==> config.mk <==
export PLATFORM = asap7
export DESIGN_NAME = hold_mux_n
export DESIGN_NICKNAME = d
export VERILOG_FILES = /design/src/rtl/hold_mux_n.sv
export SDC_FILE = /design/constraint.sdc
export NUM_CORES = 1
export LEC_CHECK = 0
export BUFFER_PORTS_ARGS = -buffer_cell BUFx2_ASAP7_75t_R
export CAP_MARGIN = 10
export CORE_MARGIN = 1.2
export CORE_UTILIZATION = 53
export CORNER = BC
export DETAILED_ROUTE_END_ITERATION = 8
export PLACE_DENSITY = 0.86
export SLEW_MARGIN = 20
export SYNTH_ARGS = -nofsm -noshare
export SYNTH_HDL_FRONTEND = slang
export SYNTH_SLANG_ARGS = --single-unit
export TNS_END_PERCENT = 10
==> constraint.sdc <==
# times in ps, capacitances in fF
create_clock -name clk -period 280 [get_ports clk]
set_input_delay 14 -clock clk [delete_from_list [all_inputs] [get_ports clk]]
set_output_delay 14 -clock clk [all_outputs]
set_load 1 [all_outputs]
==> src/rtl/hold_mux_n.sv <==
// Priority-select N-channel mux with registered output, hold/clear on idle,
// sticky multi-select error flag and a saturating capture counter.
module hold_mux_n #(
  parameter  int WIDTH    = 8,
  parameter  int CHANNELS = 3,
  parameter  int HOLD     = 1,
  parameter  int CNT_W    = 8,
  localparam int IDX_W    = (CHANNELS > 2) ? $clog2(CHANNELS) : 1
) (
  input  logic                      clk,
  input  logic                      rst,
  input  logic [CHANNELS*WIDTH-1:0] in_data,
  input  logic [CHANNELS-1:0]       sel,
  input  logic                      clr_err,
  output logic [WIDTH-1:0]          out,
  output logic                      out_valid,
  output logic [IDX_W-1:0]          out_idx,
  output logic                      multi_err,
  output logic [CNT_W-1:0]          cap_cnt
);

  logic [WIDTH-1:0] out_q, out_d;
  logic             out_valid_q, out_valid_d;
  logic [IDX_W-1:0] out_idx_q, out_idx_d;
  logic             multi_err_q, multi_err_d;
  logic [CNT_W-1:0] cap_cnt_q, cap_cnt_d;

  logic             any_s;
  logic             multi_s;
  logic [IDX_W-1:0] win_idx_s;
  logic [WIDTH-1:0] win_data_s;

  // Priority encode: scanning downward lets the lowest set select win.
  always_comb begin
    win_idx_s  = '0;
    win_data_s = '0;
    for (int k = CHANNELS - 1; k >= 0; k--) begin
      win_idx_s  = sel[k] ? IDX_W'(k) : win_idx_s;
      win_data_s = sel[k] ? in_data[k*WIDTH +: WIDTH] : win_data_s;
    end
    any_s   = |sel;
    // Clearing the lowest set bit leaves something only if two or more were set.
    multi_s = (sel & (sel - CHANNELS'(1))) != '0;
  end

  // Next-state for output data, index, valid, error flag and counter.
  always_comb begin
    out_d       = out_q;
    out_valid_d = out_valid_q;
    out_idx_d   = out_idx_q;
    multi_err_d = multi_err_q;
    cap_cnt_d   = cap_cnt_q;
    if (any_s) begin
      out_d       = win_data_s;
      out_idx_d   = win_idx_s;
      out_valid_d = 1'b1;
    end else if (HOLD == 0) begin
      out_d       = '0;
      out_valid_d = 1'b0;
    end else begin
      out_d       = out_q;
      out_valid_d = out_valid_q;
    end
    if (any_s && (cap_cnt_q != {CNT_W{1'b1}})) begin
      cap_cnt_d = cap_cnt_q + CNT_W'(1);
    end else begin
      cap_cnt_d = cap_cnt_q;
    end
    // Set has priority over clear when both happen on one edge.
    if (multi_s) begin
      multi_err_d = 1'b1;
    end else if (clr_err) begin
      multi_err_d = 1'b0;
    end else begin
      multi_err_d = multi_err_q;
    end
  end

  // State registers with asynchronous reset.
  always_ff @(posedge clk or posedge rst) begin
    if (rst) begin
      out_q       <= '0;
      out_valid_q <= 1'b0;
      out_idx_q   <= '0;
      multi_err_q <= 1'b0;
      cap_cnt_q   <= '0;
    end else begin
      out_q       <= out_d;
      out_valid_q <= out_valid_d;
      out_idx_q   <= out_idx_d;
      multi_err_q <= multi_err_d;
      cap_cnt_q   <= cap_cnt_d;
    end
  end

  assign out       = out_q;
  assign out_valid = out_valid_q;
  assign out_idx   = out_idx_q;
  assign multi_err = multi_err_q;
  assign cap_cnt   = cap_cnt_q;

endmodule

==> summary.txt, run 1 <==
Setup path
  • Worst Reg-to-Reg Cells: 4
  • Critical Path Source Type: register
  • Type of the worst setup path: register to register
  • Crit path max fanout: 5
  • Worst stage delay on the critical path: 57 ps
  • Slowest cell on the critical path: DFFASRHQNx1
  • Top delay family on crit path: flip-flops
  • WP data arrival: 196 ps
  • CP required: 300 ps
  • Worst reg-to-reg setup slack: 104 ps
  • CP bufs+invs: 0
  • CP endpoint kind: register
  • Levels on crit path: 4
  • R2R Path End: cap_cnt[5]$_DFFE_PP0P_
  • Reg2reg start: cap_cnt[0]$_DFFE_PP0P_
  • Crit-path cells: OR4x1 > OR2x2 > AOI211x1 > XNOR2x1

Yosys
  • Warnings from Yosys: 1
  • Count leader, synth: INVx1
  • Mapped Avg Cell Area: 0.147 um^2
  • Dominant cell type by area after synthesis: DFFASRHQNx1
  • Sequential area share after synthesis: 0.482
  • Top cells by count, synth: 32 x INVx1, 20 x DFFASRHQNx1, 10 x OA21x2
  • Ys flop type: DFFASRHQNx1
  • Synth top area cells: DFFASRHQNx1 48%, INVx1 8.9%, AOI22x1 8.3%, OA22x2 7.4%, OA21x2 6.5%
  • Synth Register Bits: 20
  • Post-Synthesis Cells: 107
  • Yosys top cell area share: 0.482
  • Synth async-reset ratio: 1.00
  • Post-synth cell types: 24
  • Synth Cell Area: 15.7 um^2

Die
  • Die area: 61.5 um^2
  • Die Height: 7.85 um
  • Starting Density: 0.567
  • Row cnt: 19
  • Chip Width: 7.85 um
  • IO Count: 50
  • Core area: 27.7 um^2

STA
  • Hold Vio Cnt, Final: 0
  • Count of final setup violators: 0
  • Fmax: 5680 MHz
  • Final Cycle Share: 0.628
  • Rel. slew slack: 0.622
  • Worst clock skew: 2.44 ps
  • Max Slew Vio Count: 0
  • WHS: 0.995 ps
  • Setup TNS: 0 ps
  • Tightest Pin Transition: 121 ps
  • Min Tclk post-route: 176 ps
  • RSZ-0062 raised after global routing: no

GRT
  • M3 usage: 0.144
  • Congestion Overflow GR: 0
  • GRT busiest layer: M3
  • Tot GR Track Use: 0.0700
  • Largest net degree at the start of global routing: 21
  • M2 usage: 0.136
  • GRT M4 Usage: 0.0234
  • Vias in the first global route: 1316
  • Global-route wire length before repair: 550 um

Detailed routing
  • Iter 0 DRT Violations: 26
  • Wire length on M2: 107 um
  • DR WL M4: 33 um
  • Post-DR wirelength/cell: 1.54 um
  • Total Wirelength: 332 um
  • DRC viols: 0
  • Via count: 1232
  • M3 Wirelength: 158 um
  • Post-DRT Antenna Nets: 0
  • Routed vias/inst: 5.70
  • First-pass DRT Iterations: 2

Placed design
  • IO Port Bufs: 49
  • DP HPWL: 271 um
  • Final Wtd Congestion: 0.474

Worst hold path
  • Hold path start: in_data[4]
  • Hold-critical path endpoint: out[4]$_DFFE_PP0P_
  • HP Class: primary input to register
  • Hold depth: 4

Finish
  • Share of cells above drive strength 1: 0.449
  • Multi-input logic area: 6.40 um^2
  • Seq. cell area: 7.58 um^2
  • Antenna diodes: 0
  • FILL cells: 132
  • Area grow syn2layout: 36.0%
  • Layout Nets: 210

Clock network
  • Longest Clk Path Bufs: 2
  • Htree depth: 1
  • Clock latency at the later pin of the worst-skew pair: 33 ps
  • Worst-path clk slew: 23 ps
  • Root Driver: BUFx2
  • Post-CTS sizing: 0
  • Clock Sinks: 20
  • CTS buffer count: 3
  • TritonCTS clock tree: done

Pwr
  • VDD IR max: 12100 uV
  • Power Dens Cells: 16900 mW/mm^2
  • Pleak: 9.42 nW

Flow run
  • Max-Cap Viols: 0

Status
  • Status: finished, final reports clean
-- worst min-delay path: stages --
cell and delay (ps):
BUFx2 11, INVx1 5, AOI22x1 6, OA21x2 12
-- cells by family (layout without fill, tap and decap cells) --
| kind of cell | count (synthesis) | in the layout | synth area share |
|---|---|---|---|
| xor+xnor | 3 | 3 | 0.0315 |
| flops | 20 | 20 | 0.482 |
| fa+ha+maj | 1 | 1 | 0.00835 |
| simple gates | 13 | 13 | 0.0928 |
| buf+inv | 35 | 87 | 0.108 |
| other cells | 1 | 20 | 0.00278 |
| compound gates | 34 | 34 | 0.275 |
-- how the worst max path moves through the flow --
stage | from | end
floorplan | cap_cnt[0]$_DFFE_PP0P_ | cap_cnt[5]$_DFFE_PP0P_
global placement | sel[0] | cap_cnt[5]$_DFFE_PP0P_
detailed placement | sel[0] | cap_cnt[5]$_DFFE_PP0P_
CTS | cap_cnt[0]$_DFFE_PP0P_ | cap_cnt[5]$_DFFE_PP0P_
global route | cap_cnt[0]$_DFFE_PP0P_ | cap_cnt[5]$_DFFE_PP0P_
finish | cap_cnt[0]$_DFFE_PP0P_ | cap_cnt[5]$_DFFE_PP0P_
-- placed cells by master (no fill, tap or decap), types with 2 or more instances in the layout --
cell	n
BUFx2	55
INVx1	32
DFFASRHQNx1	20
TIEHIx1	20
OA21x2	10
AOI22x1	9
OA22x2	8
NOR2x1	4
OR4x1	2
AO21x1	2
NAND2x1	2
XNOR2x2	2
AOI21x1	2
-- per-stage QoR --
stage | util | instance area (um^2) | power, W | cells | worst slack, ps
floorplan | - | 16.5 | 0.000269 | 126 | 114
global placement | 0.756 | 20.9 | 0.000316 | 210 | 90.6
detailed placement | 0.756 | 20.9 | 0.000319 | 210 | 86.5
CTS | 0.769 | 21.3 | 0.000363 | 215 | 103
global route | 0.772 | 21.4 | 0.000377 | 216 | 96.9
finish | 0.772 | 21.4 | 0.000361 | 216 | 104
-- timing repair --
| action | 4_1_cts | 5_1_grt |
|---|---|---|
| hold buffers | 2 | 1 |
| setup endpoints to repair | 0 | 0 |
| hold endpoints to repair | 2 | 1 |
| setup buffers | 0 | 0 |
-- state kept, by name, summed over array words and instances, names as in the netlist --
name,count
out_valid,1
out_idx,2
cap_cnt,8
multi_err,1
out,8
-- report_power, final --
| group | internal (W) | total (W) | switching (W) |
|---|---|---|---|
| clock network | 0.0000147 | 0.0000450 | 0.0000302 |
| logic | 0.0000802 | 0.000144 | 0.0000636 |
| registers | 0.000136 | 0.000172 | 0.0000360 |
-- layout make-up --
cell class | instances | area share
Sequential cell | 20 | 0.355
Multi-Input combinational cell | 51 | 0.299
Timing Repair Buffer | 52 | 0.177
Inverter | 32 | 0.0655
Tap cell | 38 | 0.0518
Tie cell | 20 | 0.0409
Clock buffer | 3 | 0.0102
-- per-layer routing --
layer | share of wire | vias to the layer above
M7 | 0 | -
M6 | 0 | 0
M5 | 0.093 | 0
M4 | 0.099 | 34
M3 | 0.48 | 85
M2 | 0.32 | 646
M1 | - | 467
(Power assumes the default switching activity.)
==> run 2: changes to the inputs <==
--- a/config.mk
+++ b/config.mk
@@ -8,10 +8,10 @@
 export BUFFER_PORTS_ARGS = -buffer_cell BUFx2_ASAP7_75t_R
 export CAP_MARGIN = 10
 export CORE_MARGIN = 1.2
-export CORE_UTILIZATION = 53
+export CORE_UTILIZATION = 44
 export CORNER = BC
 export DETAILED_ROUTE_END_ITERATION = 8
-export PLACE_DENSITY = 0.86
+export PLACE_DENSITY = 0.77
 export SLEW_MARGIN = 20
 export SYNTH_ARGS = -nofsm -noshare
 export SYNTH_HDL_FRONTEND = slang
==> constraint.sdc (replaced) <==
# times in ps, capacitances in fF
create_clock -name clk -period 140 [get_ports clk]
set_input_delay 7 -clock clk [delete_from_list [all_inputs] [get_ports clk]]
set_output_delay 7 -clock clk [all_outputs]
set_load 1 [all_outputs]
==> summary.txt, run 2 (same netlist as run 1, synthesis figures left out) <==
STA
  • Max Slew Vio Count: 0 (unchanged)
  • Tightest Pin Transition: 122 ps (was 121 ps)
  • Hold Vio Cnt, Final: 1 (was 0)
  • WHS: -0.167 ps (was 0.995 ps)
  • Final Cycle Share: 1.09 (was 0.628)
  • Final worst slack: -13.1 ps (was 104 ps)
  • Min Tclk post-route: 153 ps (was 176 ps)
  • RSZ-0062 raised after global routing: yes (was no)
  • Worst clock skew: 0.317 ps (was 2.44 ps)
  • Count of final setup violators: 7 (was 0)
  • Fmax: 6530 MHz (was 5680 MHz)
  • Rel. slew slack: 0.618 (was 0.622)

Setup path
  • Type of the worst setup path: register to register (unchanged)
  • Critical Path Source Type: register (unchanged)
  • Setup crit end: cap_cnt[5]$_DFFE_PP0P_ (unchanged)
  • Slowest cell on the critical path: DFFASRHQNx1 (unchanged)
  • CP endpoint kind: register (unchanged)
  • R2R Path End: cap_cnt[5]$_DFFE_PP0P_ (unchanged)
  • Worst reg-to-reg setup slack: -13 ps (was 104 ps)
  • WP data arrival: 176 ps (was 196 ps)
  • Worst stage delay on the critical path: 46 ps (was 57 ps)
  • Setup crit start: cap_cnt[2]$_DFFE_PP0P_ (was cap_cnt[0]$_DFFE_PP0P_)
  • Worst Reg-to-Reg Cells: 4 (unchanged)
  • Crit path max fanout: 4 (was 5)
  • Reg2reg start: cap_cnt[2]$_DFFE_PP0P_ (was cap_cnt[0]$_DFFE_PP0P_)
  • CP required: 163 ps (was 300 ps)
  • Crit-path cells: OR4x1 > OR2x2 > AOI211x1 > XNOR2x1 (unchanged)

Detailed routing
  • Post-DR wirelength/cell: 1.41 um (was 1.54 um)
  • Post-DRT Antenna Nets: 0 (unchanged)
  • Iter 0 DRT Violations: 15 (was 26)
  • Wire length on M2: 112 um (was 107 um)
  • DR WL M4: 39 um (was 33 um)
  • DRC viols: 0 (unchanged)
  • M3 Wirelength: 170 um (was 158 um)
  • Via count: 1326 (was 1232)
  • Routed vias/inst: 5.35 (was 5.70)
  • Total Wirelength: 349 um (was 332 um)
  • First-pass DRT Iterations: 2 (unchanged)

Finish
  • Most frequent cells in the layout: 68 x BUFx2, 32 x INVx1, 20 x DFFASRHQNx1, 20 x TIEHIx1, 15 x BUFx3 (was 55 x BUFx2, 32 x INVx1, 20 x DFFASRHQNx1, 20 x TIEHIx1, 10 x OA21x2)
  • Antenna diodes: 0 (unchanged)
  • FILL cells: 181 (was 132)
  • Area grow syn2layout: 51.1% (was 36.0%)
  • Multi-input logic area: 6.40 um^2 (unchanged)
  • Most common cell after layout, fill and taps aside: BUFx2 (unchanged)
  • Seq. cell area: 7.58 um^2 (unchanged)
  • Share of cells above drive strength 1: 0.524 (was 0.449)
  • Post-layout util: 0.712 (was 0.772)
  • Layout Nets: 238 (was 210)

Pwr
  • Switching pwr: 0.000280 W (was 0.000130 W)
  • Pleak: 11.2 nW (was 9.42 nW)
  • VDD IR max: 28200 uV (was 12100 uV)
  • Power Dens Cells: 34200 mW/mm^2 (was 16900 mW/mm^2)
  • Switching Fraction: 0.344 (was 0.360)
  • Int Power: 0.000532 W (was 0.000231 W)
  • Combinational Power Share: 0.502 (was 0.399)
  • Clock share of power: 0.113 (was 0.125)
  • Seq pwr share: 0.385 (was 0.477)

Die
  • Die area: 70.2 um^2 (was 61.5 um^2)
  • IO Count: 50 (unchanged)
  • Starting Density: 0.471 (was 0.567)
  • Core area: 33.4 um^2 (was 27.7 um^2)
  • Chip Width: 8.38 um (was 7.85 um)
  • Row cnt: 21 (was 19)
  • Die Height: 8.38 um (was 7.85 um)

Flow run
  • Max-Cap Viols: 0 (unchanged)

Status
  • Status: finished, violations left (was finished, final reports clean)
  • Violated checks: hold timing, setup timing

Placed design
  • DP HPWL: 276 um (was 271 um)
  • Final Wtd Congestion: 0.480 (was 0.474)
  • Place WS: -13.8 ps (was 86.5 ps)
  • IO Port Bufs: 49 (unchanged)

GRT
  • Vias in the first global route: 1404 (was 1316)
  • Global-route wire length before repair: 598 um (was 550 um)
  • Congestion Overflow GR: 0 (unchanged)
  • Tot GR Track Use: 0.0664 (was 0.0700)
  • Largest net degree at the start of global routing: 21 (unchanged)

Clock network
  • Htree depth: 1 (unchanged)
  • Longest Clk Path Bufs: 2 (unchanged)
  • Clock latency at the later pin of the worst-skew pair: 33 ps (about the same)
  • TritonCTS clock tree: done (unchanged)
  • CTS buffer count: 3 (unchanged)
  • Root Driver: BUFx2 (unchanged)
  • Post-CTS sizing: 0 (unchanged)
  • Worst-path clk slew: 24 ps (was 23 ps)
  • Clock Sinks: 20 (unchanged)

Worst hold path
  • HP Class: primary input to async pin (was primary input to register)
[run 2: area by class of cell]
cell class              count  share of cell area
flip-flops and latches     20               0.319
tie cells                  20              0.0368
well taps                  42              0.0516
clock buffers               3             0.00921
repair buffers             80               0.255
multi-input cells          51               0.269
inverters                  32              0.0589
[run 2: worst max-delay path: cells and delay by family, from the launching register on]
family | cells | cell delay (ps)
and+or+nand+nor | 2 | 53
DFF | 1 | 46
AOI/OAI and AO/OA | 1 | 23
xor gates and xnor gates | 1 | 20
[run 2: what timing repair did]
action	in CTS	in global routing
setup buffers	1	0
endpoints found under the hold margin	10	3
hold buffers	13	3
endpoints found under the setup margin	7	7
pin swaps	4	2
[run 2: metal layers]
layer / up-vias / GRT usage / share of wire
M7: - / 0 / 0
M6: 0 / 0 / 0
M5: 0 / 0.0352 / 0.074
M4: 33 / 0.0244 / 0.11
M3: 98 / 0.131 / 0.49
M2: 672 / 0.137 / 0.32
M1: 523 / - / -
[run 2: how the worst min path moves through the flow]
stage | slack [ps] | start | cells past startpoint | end
finish | -0.2 | rst | 2 | multi_err$_DFFE_PP0P_
global route | 0.4 | in_data[11] | 3 | out[3]$_DFFE_PP0P_
CTS | 0.2 | in_data[15] | 3 | out[7]$_DFFE_PP0P_
detailed placement | 25 | clr_err | 3 | multi_err$_DFFE_PP0P_
global placement | 25 | clr_err | 3 | multi_err$_DFFE_PP0P_
floorplan | 12 | sel[1] | 1 | out_idx[0]$_DFFE_PP0P_
[run 2: power by group through the flow]
stage               logic, W  registers (W)  clock network [W]
detailed placement  0.000393       0.000319                  0
global placement    0.000390       0.000317                  0
finish              0.000408       0.000312          0.0000919
CTS                 0.000408       0.000313          0.0000920
floorplan           0.000195       0.000342                  0
global route        0.000431       0.000317          0.0000972
[run 2: stage by stage]
stage	instance area [um^2]	total power (W)	hold slack (ps)	cells	TNS (ps)
detailed placement	22.3	0.000712	24.8	228	-59.8
floorplan	16.5	0.000537	11.9	126	-92.8
CTS	23.5	0.000813	0.223	245	-60.2
finish	23.8	0.000812	-0.167	248	-62.8
global placement	22.3	0.000707	24.9	228	-43.9
global route	23.8	0.000845	0.418	248	-99.6
==> run 3: changes to the inputs <==
--- a/config.mk
+++ b/config.mk
@@ -16,4 +16,4 @@
 export SYNTH_ARGS = -nofsm -noshare
 export SYNTH_HDL_FRONTEND = slang
 export SYNTH_SLANG_ARGS = --single-unit
-export TNS_END_PERCENT = 10
+export TNS_END_PERCENT = 50
==> summary.txt, run 3 (same netlist as run 1, synthesis figures left out) <==
Finish
  • Most frequent cells in the layout: 73 x BUFx2, 31 x INVx1, 20 x DFFASRHQNx1, 20 x TIEHIx1, 17 x BUFx3 (was 68 x BUFx2, 32 x INVx1, 20 x DFFASRHQNx1, 20 x TIEHIx1, 15 x BUFx3)
  • Area grow syn2layout: 56.7% (was 51.1%)
  • Antenna diodes: 0 (unchanged)
  • Share of cells above drive strength 1: 0.549 (was 0.524)
  • Finished Cell Area: 24.6 um^2 (was 23.8 um^2)
  • Most common cell after layout, fill and taps aside: BUFx2 (unchanged)
  • Layout Nets: 246 (was 238)

Setup path
  • Critical Path Source Type: register (unchanged)
  • CP required: 164 ps (was 163 ps)
  • Top delay family on crit path: simple AND/OR/NAND/NOR gates (unchanged)
  • Crit path max fanout: 3 (was 4)
  • CP bufs+invs: 0 (unchanged)
  • CP endpoint kind: register (unchanged)
  • Slowest cell on the critical path: DFFASRHQNx1 (unchanged)
  • Type of the worst setup path: register to register (unchanged)
  • Crit-path cells: OR4x1 > OR2x2 > AOI211x1 > XNOR2x1 (unchanged)
  • Worst stage delay on the critical path: 48 ps (was 46 ps)
  • WP data arrival: 175 ps (was 176 ps)

Detailed routing
  • Post-DR wirelength/cell: 1.48 um (was 1.41 um)
  • DR top layer: M5 (unchanged)
  • M3 Wirelength: 194 um (was 170 um)
  • Routed vias/inst: 5.30 (was 5.35)
  • DRC viols: 0 (unchanged)
  • First-pass DRT Iterations: 2 (unchanged)
  • Via count: 1361 (was 1326)
  • Iter 0 DRT Violations: 16 (was 15)
  • Wire length on M2: 121 um (was 112 um)
  • Total Wirelength: 380 um (was 349 um)
  • DR WL M4: 36 um (was 39 um)
  • Post-DRT Antenna Nets: 0 (unchanged)

Clock network
  • Clock latency at the later pin of the worst-skew pair: 35 ps (was 33 ps)
  • Longest Clk Path Bufs: 2 (unchanged)
  • Worst-path clk slew: 26 ps (was 24 ps)
  • CTS buffer count: 3 (unchanged)
  • Root Driver: BUFx2 (unchanged)
  • TritonCTS clock tree: done (unchanged)
  • Htree depth: 1 (unchanged)
  • Clock Sinks: 20 (unchanged)

GRT
  • Largest net degree at the start of global routing: 21 (unchanged)
  • Congestion Overflow GR: 0 (unchanged)
  • Global-route wire length before repair: 608 um (was 598 um)
  • Vias in the first global route: 1430 (was 1404)
  • Tot GR Track Use: 0.0695 (was 0.0664)

STA
  • Max Slew Vio Count: 0 (unchanged)
  • Tightest Pin Transition: 124 ps (was 122 ps)
  • Final Cycle Share: 1.08 (was 1.09)
  • Hold Vio Cnt, Final: 0 (was 1)
  • WHS: 7.61 ps (was -0.167 ps)
  • Final worst slack: -10.8 ps (was -13.1 ps)
  • Count of final setup violators: 5 (was 7)
  • Rel. slew slack: 0.611 (was 0.618)
  • RSZ-0062 raised after global routing: yes (unchanged)
  • Worst clock skew: 2.52 ps (was 0.317 ps)
  • Min Tclk post-route: 151 ps (was 153 ps)
  • Fmax: 6630 MHz (was 6530 MHz)

Die
  • Chip Width: 8.38 um (unchanged)
  • Die area: 70.2 um^2 (unchanged)
  • Starting Density: 0.471 (unchanged)
  • Die Height: 8.38 um (unchanged)
  • Row cnt: 21 (unchanged)
  • Core area: 33.4 um^2 (unchanged)
  • IO Count: 50 (unchanged)

Placed design
  • Final Wtd Congestion: 0.491 (was 0.480)
  • DP HPWL: 280 um (was 276 um)
  • Placed cell areas: 22.3 um^2 (unchanged)
  • IO Port Bufs: 49 (unchanged)

Flow run
  • Max-Cap Viols: 0 (unchanged)

Status
  • Status: finished, violations left (unchanged)
  • Violated checks: setup timing (was hold timing, setup timing)

Pwr
  • Pleak: 11.8 nW (was 11.2 nW)
  • Power Dens Cells: 36600 mW/mm^2 (was 34200 mW/mm^2)
  • VDD IR max: 31000 uV (was 28200 uV)

Worst hold path
  • HP Class: primary input to register (was primary input to async pin)
-- run 3: cell count changes in the layout (fill, tap and decap cells not counted), sizes merged --
cell,change
BUF,+9
-- run 3: timing repair --
action                                  in CTS  in global routing
resized for setup                            0                  3
cloned                                       0                  0
setup buffers                                3                  0
endpoints found under the hold margin       17                  0
hold buffers                                22                  0
endpoints found under the setup margin       7                  8
pin swaps                                    5                  4
-- run 3: worst reg2reg max path, delay by kind of cell, from the launching register on --
family,cells,stage delay (ps)
XOR/XNOR,1,19
flip-flops,1,48
AO/OA/AOI/OAI,1,20
AND/OR/NAND/NOR,2,53
-- run 3: power breakdown --
| part | internal, W | switching [W] |
|---|---|---|
| clock | 0.0000613 | 0.0000701 |
| combinational | 0.000267 | 0.000196 |
| sequential | 0.000272 | 0.0000348 |
-- run 3: routing by layer --
metal,up-vias,track usage
M1,539,-
M2,708,0.129
M7,-,0
M3,82,0.149
M4,32,0.0268
M6,0,0
M5,0,0.0370
-- run 3: worst paths after layout --
kind	depth (start not counted)	start	endpoint	slack, ps
setup reg to reg	4	cap_cnt[2]$_DFFE_PP0P_	cap_cnt[5]$_DFFE_PP0P_	-11
hold reg to reg	1	out_valid$_DFFE_PP0P_	out_valid$_DFFE_PP0P_	38
setup / recovery	4	cap_cnt[2]$_DFFE_PP0P_	cap_cnt[5]$_DFFE_PP0P_	-11
hold / removal	3	sel[2]	multi_err$_DFFE_PP0P_	8
min in group asynchronous	3	rst	multi_err$_DFFE_PP0P_	9
max in group asynchronous	3	rst	out_valid$_DFFE_PP0P_	108
-- run 3: layout make-up --
| cell class | count | area (um^2) |
|---|---|---|
| clock buffers | 4 | 0.394 |
| tie cells | 20 | 0.875 |
| fillers | 193 | 8.75 |
| repair buffers | 88 | 6.74 |
| multi-input cells | 51 | 6.40 |
| well taps | 42 | 1.22 |
| flip-flops and latches | 20 | 7.58 |
| inverters | 32 | 1.41 |
-- run 3: per-stage QoR --
stage | util | worst slack [ps] | power, W | std cells | setup TNS (ps)
6_report | 0.738 | -10.8 | 0.000901 | 257 | -42.0
3_5_place_dp | 0.668 | -13.0 | 0.000726 | 228 | -44.3
5_1_grt | 0.738 | -16.1 | 0.000937 | 257 | -69.3
2_1_floorplan | - | -25.9 | 0.000537 | 126 | -90.3
4_1_cts | 0.735 | -11.7 | 0.000893 | 257 | -44.8
3_3_place_gp | 0.668 | -9.84 | 0.000719 | 228 | -27.9
